## src/rtl/cam_pkg.sv

```systemverilog
// Shared types, sizes and the pixel-packing helper for the OV7670 capture path.
package cam_pkg;

  localparam int unsigned IMG_W  = 176;
  localparam int unsigned IMG_H  = 144;
  localparam int unsigned ADDR_W = 15;
  localparam int unsigned X_W    = 8;   // holds 0..IMG_W
  localparam int unsigned Y_W    = 8;   // holds 0..IMG_H

  typedef enum logic [2:0] {
    ST_IDLE       = 3'd0,
    ST_WAIT_VS    = 3'd1,
    ST_WAIT_START = 3'd2,
    ST_LINE       = 3'd3,
    ST_LO         = 3'd4,
    ST_FROZEN     = 3'd5
  } cap_state_e;

  // RGB332 from the top bits of each RGB565 channel: R[4:2], G[5:3], B[4:3].
  function automatic logic [7:0] rgb565_to_rgb332(input logic [2:0] r_msb,
                                                  input logic [2:0] g_msb,
                                                  input logic [1:0] b_msb);
    return {r_msb, g_msb, b_msb};
  endfunction

endpackage

```

## src/rtl/cam_line_counter.sv

```systemverilog
// Pixel/line position tracking, HREF fall detection, bounds check and write address.
module cam_line_counter
  import cam_pkg::*;
(
  input  logic              clk,
  input  logic              rst_n,
  input  logic              clear,       // start of a new frame
  input  logic              active,      // FSM is inside a frame (LINE/LO)
  input  logic              in_lo,       // FSM is waiting for a lo byte
  input  logic              href,
  input  logic              pix_done,    // lo byte accepted this cycle
  output logic              href_fall_c,
  output logic              in_bounds_c,
  output logic [ADDR_W-1:0] addr_c,
  output logic [Y_W-1:0]    y_nxt_c,
  output logic              err_nxt_c
);

  localparam logic [ADDR_W-1:0] IMG_W_A = ADDR_W'(IMG_W);

  logic           href_q;
  logic [X_W-1:0] x_q, x_d;
  logic [Y_W-1:0] y_q, y_d;
  logic           err_q, err_d;

  assign href_fall_c = href_q && !href;
  assign in_bounds_c = (x_q < X_W'(IMG_W)) && (y_q < Y_W'(IMG_H));
  // Only used when in bounds, so the product never exceeds IMG_W*IMG_H-1.
  assign addr_c      = (ADDR_W'(y_q) * IMG_W_A) + ADDR_W'(x_q);
  assign y_nxt_c     = y_d;
  assign err_nxt_c   = err_d;

  // Next position / sticky error; line end has priority over pixel accept.
  always_comb begin
    x_d   = x_q;
    y_d   = y_q;
    err_d = err_q;
    if (clear) begin
      x_d   = '0;
      y_d   = '0;
      err_d = 1'b0;
    end else if (active) begin
      if (href_fall_c) begin
        x_d = '0;
        y_d = (y_q == Y_W'(IMG_H)) ? y_q : y_q + Y_W'(1);
        if (in_lo) err_d = 1'b1;
      end else if (pix_done) begin
        if (in_bounds_c) x_d = x_q + X_W'(1);
        else             err_d = 1'b1;
      end
    end
  end

  // Position, error and HREF history registers.
  always_ff @(posedge clk or negedge rst_n) begin
    if (!rst_n) begin
      href_q <= 1'b0;
      x_q    <= '0;
      y_q    <= '0;
      err_q  <= 1'b0;
    end else begin
      href_q <= href;
      x_q    <= x_d;
      y_q    <= y_d;
      err_q  <= err_d;
    end
  end

endmodule

```

## src/rtl/camera_capture_ctrl.sv

```systemverilog
// OV7670 capture sequencer: frame sync FSM, byte pairing and frame-buffer write port.
module camera_capture_ctrl
  import cam_pkg::*;
(
  input  logic              CLK,
  input  logic              RESET_N,
  input  logic              VSYNC,
  input  logic              HREF,
  input  logic [7:0]        PIX_IN,
  input  logic              CONTINUOUS,
  input  logic              CAP_REQ,
  output logic [ADDR_W-1:0] W_ADDR,
  output logic [7:0]        W_DATA,
  output logic              W_EN,
  output logic              FRAME_DONE,
  output logic              FRAME_OK,
  output logic              FROZEN
);

  cap_state_e        state_q, state_d;
  logic [5:0]        hi_q, hi_d;        // {R[4:2], G[5:3]} of the pending pixel
  logic              w_en_q, w_en_d;
  logic [ADDR_W-1:0] w_addr_q, w_addr_d;
  logic [7:0]        w_data_q, w_data_d;
  logic              frame_done_q, frame_done_d;
  logic              frame_ok_q, frame_ok_d;
  logic              frozen_q, frozen_d;

  logic              cnt_clear, cnt_active, cnt_in_lo, pix_done;
  logic              href_fall_c, in_bounds_c, err_nxt_c;
  logic [ADDR_W-1:0] addr_c;
  logic [Y_W-1:0]    y_nxt_c;

  assign cnt_clear  = (state_q == ST_WAIT_START);
  assign cnt_in_lo  = (state_q == ST_LO);
  assign cnt_active = (state_q == ST_LINE) || cnt_in_lo;
  assign pix_done   = cnt_in_lo && HREF && !VSYNC;

  cam_line_counter u_line_counter (
    .clk         (CLK),
    .rst_n       (RESET_N),
    .clear       (cnt_clear),
    .active      (cnt_active),
    .in_lo       (cnt_in_lo),
    .href        (HREF),
    .pix_done    (pix_done),
    .href_fall_c (href_fall_c),
    .in_bounds_c (in_bounds_c),
    .addr_c      (addr_c),
    .y_nxt_c     (y_nxt_c),
    .err_nxt_c   (err_nxt_c)
  );

  // Next-state and registered-output logic.
  always_comb begin
    state_d      = state_q;
    hi_d         = hi_q;
    w_en_d       = 1'b0;
    w_addr_d     = w_addr_q;
    w_data_d     = w_data_q;
    frame_done_d = 1'b0;
    frame_ok_d   = frame_ok_q;
    frozen_d     = frozen_q;
    case (state_q)
      ST_IDLE: begin
        if (CONTINUOUS || CAP_REQ) state_d = ST_WAIT_VS;
      end
      ST_WAIT_VS: begin
        // Only start after a full VSYNC pulse so a frame is never joined midway.
        if (VSYNC) state_d = ST_WAIT_START;
      end
      ST_WAIT_START: begin
        if (!VSYNC) state_d = ST_LINE;
      end
      ST_LINE, ST_LO: begin
        if (VSYNC) begin
          // y_nxt_c/err_nxt_c already include a coincident HREF fall.
          frame_done_d = 1'b1;
          frame_ok_d   = (y_nxt_c == Y_W'(IMG_H)) && !err_nxt_c;
          if (CONTINUOUS) begin
            state_d = ST_WAIT_START;
          end else begin
            state_d  = ST_FROZEN;
            frozen_d = 1'b1;
          end
        end else if (state_q == ST_LINE) begin
          if (HREF) begin
            hi_d    = {PIX_IN[7:5], PIX_IN[2:0]};
            state_d = ST_LO;
          end
        end else if (href_fall_c) begin
          // Odd byte count: drop the orphan hi byte, counter flags the error.
          state_d = ST_LINE;
        end else if (HREF) begin
          state_d = ST_LINE;
          if (in_bounds_c) begin
            w_en_d   = 1'b1;
            w_addr_d = addr_c;
            w_data_d = rgb565_to_rgb332(hi_q[5:3], hi_q[2:0], PIX_IN[4:3]);
          end
        end
      end
      ST_FROZEN: begin
        if (CAP_REQ || CONTINUOUS) begin
          frozen_d = 1'b0;
          state_d  = ST_WAIT_VS;
        end
      end
      default: state_d = ST_IDLE;
    endcase
  end

  // State and output registers; reset clears the write strobe immediately.
  always_ff @(posedge CLK or negedge RESET_N) begin
    if (!RESET_N) begin
      state_q      <= ST_IDLE;
      hi_q         <= '0;
      w_en_q       <= 1'b0;
      w_addr_q     <= '0;
      w_data_q     <= '0;
      frame_done_q <= 1'b0;
      frame_ok_q   <= 1'b0;
      frozen_q     <= 1'b0;
    end else begin
      state_q      <= state_d;
      hi_q         <= hi_d;
      w_en_q       <= w_en_d;
      w_addr_q     <= w_addr_d;
      w_data_q     <= w_data_d;
      frame_done_q <= frame_done_d;
      frame_ok_q   <= frame_ok_d;
      frozen_q     <= frozen_d;
    end
  end

  assign W_EN       = w_en_q;
  assign W_ADDR     = w_addr_q;
  assign W_DATA     = w_data_q;
  assign FRAME_DONE = frame_done_q;
  assign FRAME_OK   = frame_ok_q;
  assign FROZEN     = frozen_q;

endmodule

```

## config.mk

```make
export PLATFORM = asap7
export DESIGN_NAME = camera_capture_ctrl
export DESIGN_NICKNAME = d
export VERILOG_FILES = /design/src/rtl/cam_pkg.sv /design/src/rtl/cam_line_counter.sv /design/src/rtl/camera_capture_ctrl.sv
export SDC_FILE = /design/constraint.sdc
export NUM_CORES = 1
export LEC_CHECK = 0
export ABC_AREA = 1
export BUFFER_PORTS_ARGS = -buffer_cell BUFx2_ASAP7_75t_R
export CAP_MARGIN = 10
export CELL_PAD_IN_SITES_DETAIL_PLACEMENT = 1
export CELL_PAD_IN_SITES_GLOBAL_PLACEMENT = 1
export CORE_ASPECT_RATIO = 1.75
export CORE_UTILIZATION = 40
export CORNER = BC
export CTS_CLUSTER_SIZE = 28
export DETAILED_ROUTE_END_ITERATION = 7
export MAX_ROUTING_LAYER = M5
export PLACE_DENSITY_LB_ADDON = 0.1
export SLEW_MARGIN = 25
export SYNTH_ARGS = -nofsm -noshare
export SYNTH_HDL_FRONTEND = slang
export SYNTH_HIERARCHICAL = 1
export SYNTH_MINIMUM_KEEP_SIZE = 0
export SYNTH_SLANG_ARGS = --single-unit
```

## constraint.sdc

```tcl
# times in ps, capacitances in fF
create_clock -name CLK -period 320 [get_ports CLK]
set_input_delay 48 -clock CLK [delete_from_list [all_inputs] [get_ports CLK]]
set_output_delay 48 -clock CLK [all_outputs]
set_load 2 [all_outputs]
```

==> results.cfg, run 1 <==
[status]
outcome = finished with violations
violations = setup timing

[sta]
finalHoldViolations = 0
worst_slack_ps = -3.679
min_period_ps = 323.7
rsz0062_at_grt = yes
relSlewSlack_pct = 40.56
fmax_ghz = 3.089
tns_ps = -8.645
skew_ps = 4.075
max_slew.worst_pin.slew_ps = 190.2
period_share_pct = 101.1
setup_violations = 4
drv_slew = 0

[power_and_ir_drop]
p_per_area_nw_per_um2 = 13360
leakage_nw = 38.25
max-vdd-ir-drop_uv = 3283

[detailed_routing]
route.m3.wl_um = 600
antenna_left = 0
wl_m4_um = 30
wl_per_cell_um = 1.490
drtIter0Drc = 60
wl_um = 1009
vias_per_cell = 5.459
firstDrtPassIters = 3
wl_m2_um = 357
vias = 3696
drcViolationCount = 0

[finish]
seq_area_um2 = 20.47
fillers = 1011
antenna_cells = 0
fin_cells = 677
syn_to_final_growth_pct = 20.36
layout.nets = 584
drive_above_1_share_pct = 28.42
multi_input_area_um2 = 29.44

[floorplanning]
rows = 57
pin_count = 41
start_util_pct = 40.95
fp.dieW_um = 10.96
core_um2 = 137.1
dieArea_um2 = 193.6
die_h_um = 17.67

[clock_tree]
clock-root-buffer = BUFx4
ctsLongestPathBuffers = 2
cts_tree = built
clkTransAtPathRegs_ps = 24
ctsHoldBuffers = 0
numCtsBuffers = 5
clock_sink_count = 54
cts_max_level = 2
clk_latency_ps = 46

[grt]
grt_pass1_vias = 3839
track_usage_pct = 8.613
grt_start_max_net_pins = 55
overflow = 0
grt_pass1_wl_um = 1724

[synth]
syn_area_per_cell_um2 = 0.1285
synth_seq_cells = 54
postSynthCellCount = 437
yosys_most_used_dff = DFFASRHQNx1
async_flop_share_pct = 100.0
synth_cell_types = 35
synth.yosys.seq_area_share_pct = 36.46
netlist_area_um2 = 56.15
yosys_warnings = 33

[worst_setup_path]
crit_required_ps = 352
startpoint = u_line_counter/y_q[3]
cp-end-kind = register
worstSetupStartpointType = register
critPathMaxFanout = 4
worst-setup-path-type = register to register
r2r-start = u_line_counter/y_q[3]
arrival_ps = 356

[placed_design]
port_buffers = 40
place.gp.congestion = 0.5414
dp_hpwl_um = 843
placed_cells = 658

[hold_path]
min-delay-start = HREF
hp-class = input pin to register

[flow_run]
maxCapViolCount = 0
-- cells in the final DEF (no fill, tap or decap), types with 2 or more instances in the layout --
master / count
NOR2x1: 51
INVx4: 3
AO21x1: 38
NAND2x1: 32
BUFx3: 47
TIEHIx1: 54
NAND2x2: 9
XOR2x1: 6
BUFx2: 40
XOR2x2: 11
INVx2: 7
FAx1: 8
NOR3x1: 4
NAND3x1: 2
DFFASRHQNx1: 54
AND3x1: 30
OAI21x1: 24
AO21x2: 6
XNOR2x2: 2
INVx1: 75
AOI21x1: 18
BUFx4: 5
NOR2x2: 5
AND2x2: 8
OA21x2: 7
OR2x2: 3
-- registers in the layout, indices dropped and copies added, names as in the netlist, 3 cells and up --
register / flops
W_ADDR: 15
W_DATA: 8
u_line_counter/x_q: 8
u_line_counter/y_q: 8
hi_q: 6
state_q: 3
-- worst max-delay path, stage by stage (launching register included) --
cell	delay (ps)
DFFASRHQNx1	57
INVx3	11
NAND2x2	11
NAND2x1	9
FAx1	39
INVx1	16
FAx1	18
INVx1	12
OAI21x1	8
NAND2x1	14
AOI21x1	11
OAI21x1	13
XOR2x1	20
OAI21x1	13
NOR2x2	11
XOR2x1	15
AND3x1	18
AO21x1	12
-- Yosys cell counts (3+ instances only) --
cell type    number  share of area, %
AO21x1           38               5.9
XOR2x2           11               3.1
BUFx2             8               1.0
OA21x2            7               1.3
XOR2x1            6               1.9
NOR2x1           51               7.9
INVx2             6              0.62
NOR3x1            4               1.1
NOR2x2            5               1.3
FAx1              8               2.9
DFFASRHQNx1      54                36
BUFx3             3              0.47
INVx1            77               6.0
NAND2x1          33               5.1
AO21x2            6               1.1
OAI21x1          24               5.0
OR2x2             3              0.47
BUFx6f            9               2.3
AND2x2            9               1.4
AOI21x1          18               3.7
NAND2x2           8               2.1
AND3x1           31               4.8
-- timing repair --
action,in CTS,in global routing
pin swaps,4,6
setup buffers,3,8
resized for setup,0,1
setup endpoints to repair,4,5
hold endpoints to repair,0,0
-- metrics by stage --
step | cell area, um2 | hold slack (ps) | total power, mW | utilization [%] | setup slack [ps]
2_1_floorplan | 58.60 | 31.10 | 0.6822 | - | -12.60
3_3_place_gp | 65.73 | 37.51 | 0.7577 | 47.93 | -7.066
3_5_place_dp | 65.73 | 37.98 | 0.7627 | 47.93 | -12.10
4_1_cts | 66.86 | 2.105 | 0.9038 | 48.76 | -3.311
5_1_grt | 67.58 | 0.3679 | 0.9412 | 49.28 | -18.49
6_report | 67.58 | 3.047 | 0.9028 | 49.28 | -3.679
-- power by group --
group / leakage [nW] / switching, mW / internal, mW
sequential: 5.65 / 0.0404 / 0.271
clock: 0.680 / 0.0860 / 0.0566
combinational: 31.9 / 0.258 / 0.191
-- cell families (layout without fill, tap and decap cells) --
group | after synthesis | in the layout | share of synthesized area, %
AND/OR/NAND/NOR | 150 | 150 | 25.60
buffers and inverters | 107 | 181 | 11.19
AO/OA/AOI/OAI | 97 | 97 | 18.10
flip-flops | 54 | 54 | 36.46
XOR/XNOR | 19 | 19 | 5.583
adder cells (fa/ha/maj) | 8 | 8 | 2.908
other | 2 | 54 | 0.1558
-- routing by layer --
metal	track usage [%]	vias to the layer above	part of all wire (%)
M2	12.70	2060	35
M6	-	0	0
M7	-	-	0
M3	16.12	95	59
M1	-	1522	-
M4	1.049	19	3.0
M5	1.638	0	2.1
-- final cells by class --
type / count / area share, %
clock buffers: 6 / 1.014
clock inverters: 2 / 0.2805
inverters: 85 / 5.825
multi-input cells: 274 / 43.56
flip-flops and latches: 54 / 30.29
well taps: 114 / 4.919
tie cells: 54 / 3.495
repair buffers: 88 / 10.61
-- final timing paths --
path                                    endpoint  slack, ps  depth (start not counted)
setup / recovery                      W_ADDR[14]         -4                         17
hold / removal             u_line_counter/href_q          3                          1
setup reg to reg                      W_ADDR[14]         -4                         17
hold reg to reg                           FROZEN         39                          1
max in group asynchronous             state_q[0]        246                          1
min in group asynchronous              W_DATA[1]         32                          1
Note: power is estimated with default switching activity, not from simulation.
==> run 2: changes to the inputs <==
==> constraint.sdc (replaced) <==
# times in ps, capacitances in fF
create_clock -name CLK -period 340 [get_ports CLK]
set_input_delay 51 -clock CLK [delete_from_list [all_inputs] [get_ports CLK]]
set_output_delay 51 -clock CLK [all_outputs]
set_load 2 [all_outputs]
==> run 2 against run 1 <==
The run now ends clean. Register-to-register slack gained 11 ps. Final cell count shrank 2.4%. Global-route usage grew 0.14 points. Critical path depth shrank 3. Maximum frequency shrank 2.7%. Sequential cell count is the same. Wire length grew 4.1%. Sequential share of layout area grew 0.70 points. Clock-buffer cell count is the same. Non-clock buffer count shrank 16. First-iteration DRC count grew 100%. Cell area shrank 2.3%. Critical path type unchanged. Critical endpoint unchanged. Highest routed layer unchanged.
==> results.cfg, run 2 (synthesized netlist as in run 1, its figures left out) <==
[clock_tree]
clkTransAtPathRegs_ps = 24
clock-root-buffer = BUFx4
numCtsBuffers = 5
cts_tree = built
clock_sink_count = 54
ctsHoldBuffers = 0
cts_max_level = 2
clk_latency_ps = 46
ctsLongestPathBuffers = 2

[finish]
syn_to_final_growth_pct = 17.63
layout_common_cells = INVx1 (75), DFFASRHQNx1 (54), TIEHIx1 (54)
final_util_pct = 48.17
layout.nets = 568
mostFrequentLayoutCell = INVx1
final_area_um2 = 66.05
drive_above_1_share_pct = 26.14
largest_reg_flops = 15
fin_cells = 661
antenna_cells = 0

[detailed_routing]
vias = 3627
firstDrtPassIters = 3
wl_per_cell_um = 1.589
antenna_left = 0
drcViolationCount = 0
drtIter0Drc = 122
wl_m4_um = 36
route.m3.wl_um = 629
vias_per_cell = 5.487
wl_um = 1050
wl_m2_um = 362

[floorplanning]
rows = 57
dieArea_um2 = 193.6
fp.dieW_um = 10.96
start_util_pct = 40.95
core_um2 = 137.1
pin_count = 41
die_h_um = 17.67

[status]
outcome = finished, final reports clean

[power_and_ir_drop]
total_power_mw = 0.8416
max-vdd-ir-drop_uv = 2960
leakage_nw = 36.29
p_per_area_nw_per_um2 = 12740

[sta]
skew_ps = 3.819
max_slew.worst_pin.slew_ps = 188.3
setup_violations = 0
relSlewSlack_pct = 41.16
min_period_ps = 332.8
hold_ws_ps = 5.761
worst_slack_ps = 7.172
period_share_pct = 97.89
finalHoldViolations = 0
drv_slew = 0
tns_ps = 0
fmax_ghz = 3.005

[worst_setup_path]
crit_required_ps = 373
crit_chain = XNOR2x2 > FAx1 > NAND2x1 > INVx2 > NOR2x1 > XOR2x2 > AND2x2 > INVx1 > AOI21x1 > NAND2x2 > NOR2x2 > XOR2x1 > AND3x1 > AO21x1
crit_slowest_cell = DFFASRHQNx1
worst-setup-path-type = register to register
worstSetupStartpointType = register
arrival_ps = 366
path_delay_family = simple AND/OR/NAND/NOR gates
critPathMaxFanout = 4
cp-end-kind = register
cpPeakStageDelay_ps = 57
crit_buf_inv = 2

[grt]
grt_start_max_net_pins = 55
grt_pass1_vias = 3722
track_usage_pct = 8.750
grt_pass1_wl_um = 1725
overflow = 0

[placed_design]
placed_area_um2 = 64.02
placed_cells = 640
port_buffers = 40
dp_hpwl_um = 844.1
place_ws_ps = -2.142
place.gp.congestion = 0.5361

[flow_run]
maxCapViolCount = 0

[hold_path]
hp-class = input pin to register
==> run 2: cell types whose count changed in the layout (fill, tap and decap cells not counted) <==
cell and delta:
AND3x2 -1, BUFx3 -15, AND3x1 +1, AND2x2 +1, BUFx6f -1, AND2x4 -1
==> run 2: cell type report <==
type	count	area (um2)
tap	114	3.324
multi-input combinational	274	29.36
tie	54	2.362
clock buffer	6	0.6853
fill	987	71.08
inverter	85	3.937
timing repair buffer	72	5.715
sequential	54	20.47
clock inverter	2	0.1895
==> run 2: metal layers <==
metal	GRT usage, %	vias up	share of wire, %
M1	-	1488	-
M2	12.68	2038	34
M3	16.50	82	60
M4	1.070	19	3.4
M5	1.741	0	2.1
M6	-	0	0
M7	-	-	0
==> run 2: worst paths after layout <==
kind / from / end / slack, ps / depth (start not counted)
hold reg to reg: FROZEN / FROZEN / 39 / 1
max in group asynchronous: RESET_N / W_ADDR[3] / 263 / 1
hold / removal: HREF / u_line_counter/href_q / 6 / 1
setup / recovery: u_line_counter/y_q[2] / W_ADDR[14] / 7 / 14
setup reg to reg: u_line_counter/y_q[2] / W_ADDR[14] / 7 / 14
min in group asynchronous: RESET_N / W_ADDR[12] / 35 / 1
==> run 2: power breakdown <==
| part | total [mW] | internal [mW] | switching, mW |
|---|---|---|---|
| Clock | 0.137 | 0.0534 | 0.0833 |
| Sequential | 0.295 | 0.255 | 0.0395 |
| Combinational | 0.410 | 0.169 | 0.241 |
==> run 2: repair_timing <==
action                     in CTS  in global routing
pin swaps                       1                 11
setup buffers                   2                 11
setup endpoints to repair       1                  3
resized for setup               0                  1
==> run 3: changes to the inputs <==
--- a/config.mk
+++ b/config.mk
@@ -5,7 +5,6 @@
 export SDC_FILE = /design/constraint.sdc
 export NUM_CORES = 1
 export LEC_CHECK = 0
-export ABC_AREA = 1
 export BUFFER_PORTS_ARGS = -buffer_cell BUFx2_ASAP7_75t_R
 export CAP_MARGIN = 10
 export CELL_PAD_IN_SITES_DETAIL_PLACEMENT = 1
==> run 3 against run 2 <==
Global-route usage down 0.34 points. Worst setup slack worse by 0.48 ps. Worst hold slack better by 1.7 ps. Maximum frequency down 0.14%. Final cell count down 11%. Synthesized cell count down 14%. Sequential share of layout area up 2.3 points. Area after synthesis down 6.1%. Non-clock buffer count down 8. Clock power down 6%.
==> results.cfg, run 3 <==
[status]
outcome = finished, final reports clean

[grt]
grt_pass1_wl_um = 1556
grt_pass1_vias = 3455
grt_start_max_net_pins = 55
track_usage_pct = 8.411
overflow = 0

[worst_setup_path]
cp-end-kind = register
worstSetupStartpointType = register
worst-setup-path-type = register to register
arrival_ps = 367
crit_required_ps = 373
critPathMaxFanout = 5

[power_and_ir_drop]
p_clk_share_pct = 13.5
leakage_nw = 34.30
max-vdd-ir-drop_uv = 4202
p_comb_share_pct = 47.7
seqPwrFrac_pct = 38.8
switching_power_mw = 0.3657
power.internal_mw = 0.5886
swShare_pct = 38.32
p_per_area_nw_per_um2 = 15500

[synth]
synth_top_area_share_pct = 38.84
synth.yosys.seq_area_share_pct = 38.84
netlist_area_um2 = 52.71
synth_cell_types = 40
synth_common_cells = INVx1 (58), DFFASRHQNx1 (54), NOR2x1 (31)
yosys_most_used_dff = DFFASRHQNx1
synth_seq_cells = 54
yosysMostFrequentCell = INVx1
synthTopCellsByArea = DFFASRHQNx1 (39%), XNOR2x2 (5.8%), NOR2x1 (5.1%)
async_flop_share_pct = 100.0
syn_area_per_cell_um2 = 0.1394
netlist.top_cell.by_area = DFFASRHQNx1
yosys_warnings = 33
postSynthCellCount = 378

[finish]
largest_reg_flops = 15
fillers = 903
syn_to_final_growth_pct = 16.79
multi_input_area_um2 = 26.62
antenna_cells = 0
mostFrequentLayoutCell = INVx1
drive_above_1_share_pct = 37.37
layout.nets = 500
fin_cells = 589
layout_common_cells = INVx1 (58), DFFASRHQNx1 (54), TIEHIx1 (54)
seq_area_um2 = 20.47

[clock_tree]
clock_sink_count = 54
cts_tree = built
clk_latency_ps = 46
clkTransAtPathRegs_ps = 24
cts_max_level = 2
numCtsBuffers = 5
ctsLongestPathBuffers = 2
clock-root-buffer = BUFx4

[sta]
skew_ps = 3.655
fmax_ghz = 3.000
min_period_ps = 333.3
tns_ps = 0
relSlewSlack_pct = 44.60
period_share_pct = 98.03
max_slew.worst_pin.slew_ps = 177.3
rsz0062_at_grt = yes
finalHoldViolations = 0
drv_slew = 0
setup_violations = 0

[placed_design]
dp_hpwl_um = 737.2
port_buffers = 40
placed_cells = 577
place.gp.congestion = 0.5410

[detailed_routing]
wl_per_cell_um = 1.601
wl_um = 943
vias_per_cell = 5.703
vias = 3359
antenna_left = 0
drcViolationCount = 0
firstDrtPassIters = 4
drtIter0Drc = 91

[flow_run]
maxCapViolCount = 0

[floorplanning]
fp.dieW_um = 10.68
rows = 55
core_um2 = 128.3
dieArea_um2 = 183.5
start_util_pct = 41.08
die_h_um = 17.19
pin_count = 41

[hold_path]
hp-class = input pin to register
-- run 3: changes by cell type in the layout (fill, tap and decap cells not counted), sizes merged, moves of 7 or more --
cell / change
AO21: -19
OA211: +9
OR3: +13
NOR2: -25
OAI21: -16
AOI21: -13
BUF: -9
INV: -24
NAND2: -17
AND3: -18
XNOR2: +18
OA21: +15
XOR2: -7
-- run 3: logic make-up after synthesis --
| family | Yosys count | share of synthesized area (%) |
|---|---|---|
| AO/OA/AOI/OAI | 75 | 15.38 |
| XOR/XNOR | 30 | 9.156 |
| adder cells (fa/ha/maj) | 14 | 4.592 |
| buffers and inverters | 84 | 10.48 |
| flip-flops | 54 | 38.84 |
| other | 2 | 0.1660 |
| AND/OR/NAND/NOR | 119 | 21.38 |
-- run 3: path summary, 6_finish.rpt --
check                      cells past startpoint             startpoint               endpoint  slack [ps]
setup / recovery                              10  u_line_counter/y_q[2]             W_ADDR[14]           7
hold / removal                                 1                   HREF  u_line_counter/href_q           7
setup reg to reg                              10  u_line_counter/y_q[2]             W_ADDR[14]           7
hold reg to reg                                1                 FROZEN                 FROZEN          43
max in group asynchronous                      1                RESET_N  u_line_counter/y_q[7]         267
min in group asynchronous                      1                RESET_N                hi_q[4]          38
-- run 3: cell type report --
cell class | instances | area share (%)
Clock buffer | 5 | 0.8290
Tie cell | 54 | 3.837
Clock inverter | 3 | 0.8053
Timing Repair Buffer | 64 | 8.337
Inverter | 61 | 4.477
Sequential cell | 54 | 33.25
Tap cell | 110 | 5.211
Multi-Input combinational cell | 238 | 43.25
-- run 3: routing by layer --
layer | track usage, % | vias up | wire length, um | part of all wire [%]
M1 | - | 1340 | - | -
M2 | 11.94 | 1914 | 318 | 34
M3 | 15.65 | 87 | 559 | 59
M4 | 1.325 | 18 | 43 | 4.6
M5 | 1.803 | 0 | 21 | 2.2
M6 | - | 0 | 0 | 0
M7 | - | - | 0 | 0
-- run 3: metrics by stage --
| step | cell area [um2] | power, mW | util [%] | hold slack, ps | setup slack, ps |
|---|---|---|---|---|---|
| 6_report | 61.56 | 0.9544 | 47.98 | 7.482 | 6.691 |
| 5_1_grt | 61.56 | 0.9907 | 47.98 | 5.159 | -2.200 |
| 4_1_cts | 61.15 | 0.9534 | 47.66 | 6.552 | 1.887 |
| 3_5_place_dp | 60.14 | 0.8260 | 46.88 | 41.38 | 7.488 |
| 3_3_place_gp | 60.14 | 0.8213 | 46.88 | 41.27 | 11.39 |
| 2_1_floorplan | 55.19 | 0.7425 | - | 34.10 | -10.12 |
-- run 3: what timing repair did --
item / CTS / global route
setup buffers: 0 / 4
resized for setup: 0 / 0
hold buffers: 0 / 0
setup endpoints to repair: 0 / 2
-- run 3: worst max-delay path, stage by stage (launching register included) --
cell         delay (ps)
DFFASRHQNx1          56
XNOR2x2              32
FAx1                 45
OA21x2               24
OA211x2              28
OA211x2              30
OR4x1                29
OA211x2              29
AO32x1               23
XNOR2x1               9
AO21x2               15
-- run 3: power by group through the flow --
stage	Clock, mW	Combinational (mW)	Sequential, mW
floorplan	0	0.378	0.365
global placement	0	0.439	0.382
detailed placement	0	0.443	0.383
CTS	0.132	0.444	0.377
global route	0.137	0.478	0.375
finish	0.129	0.456	0.370
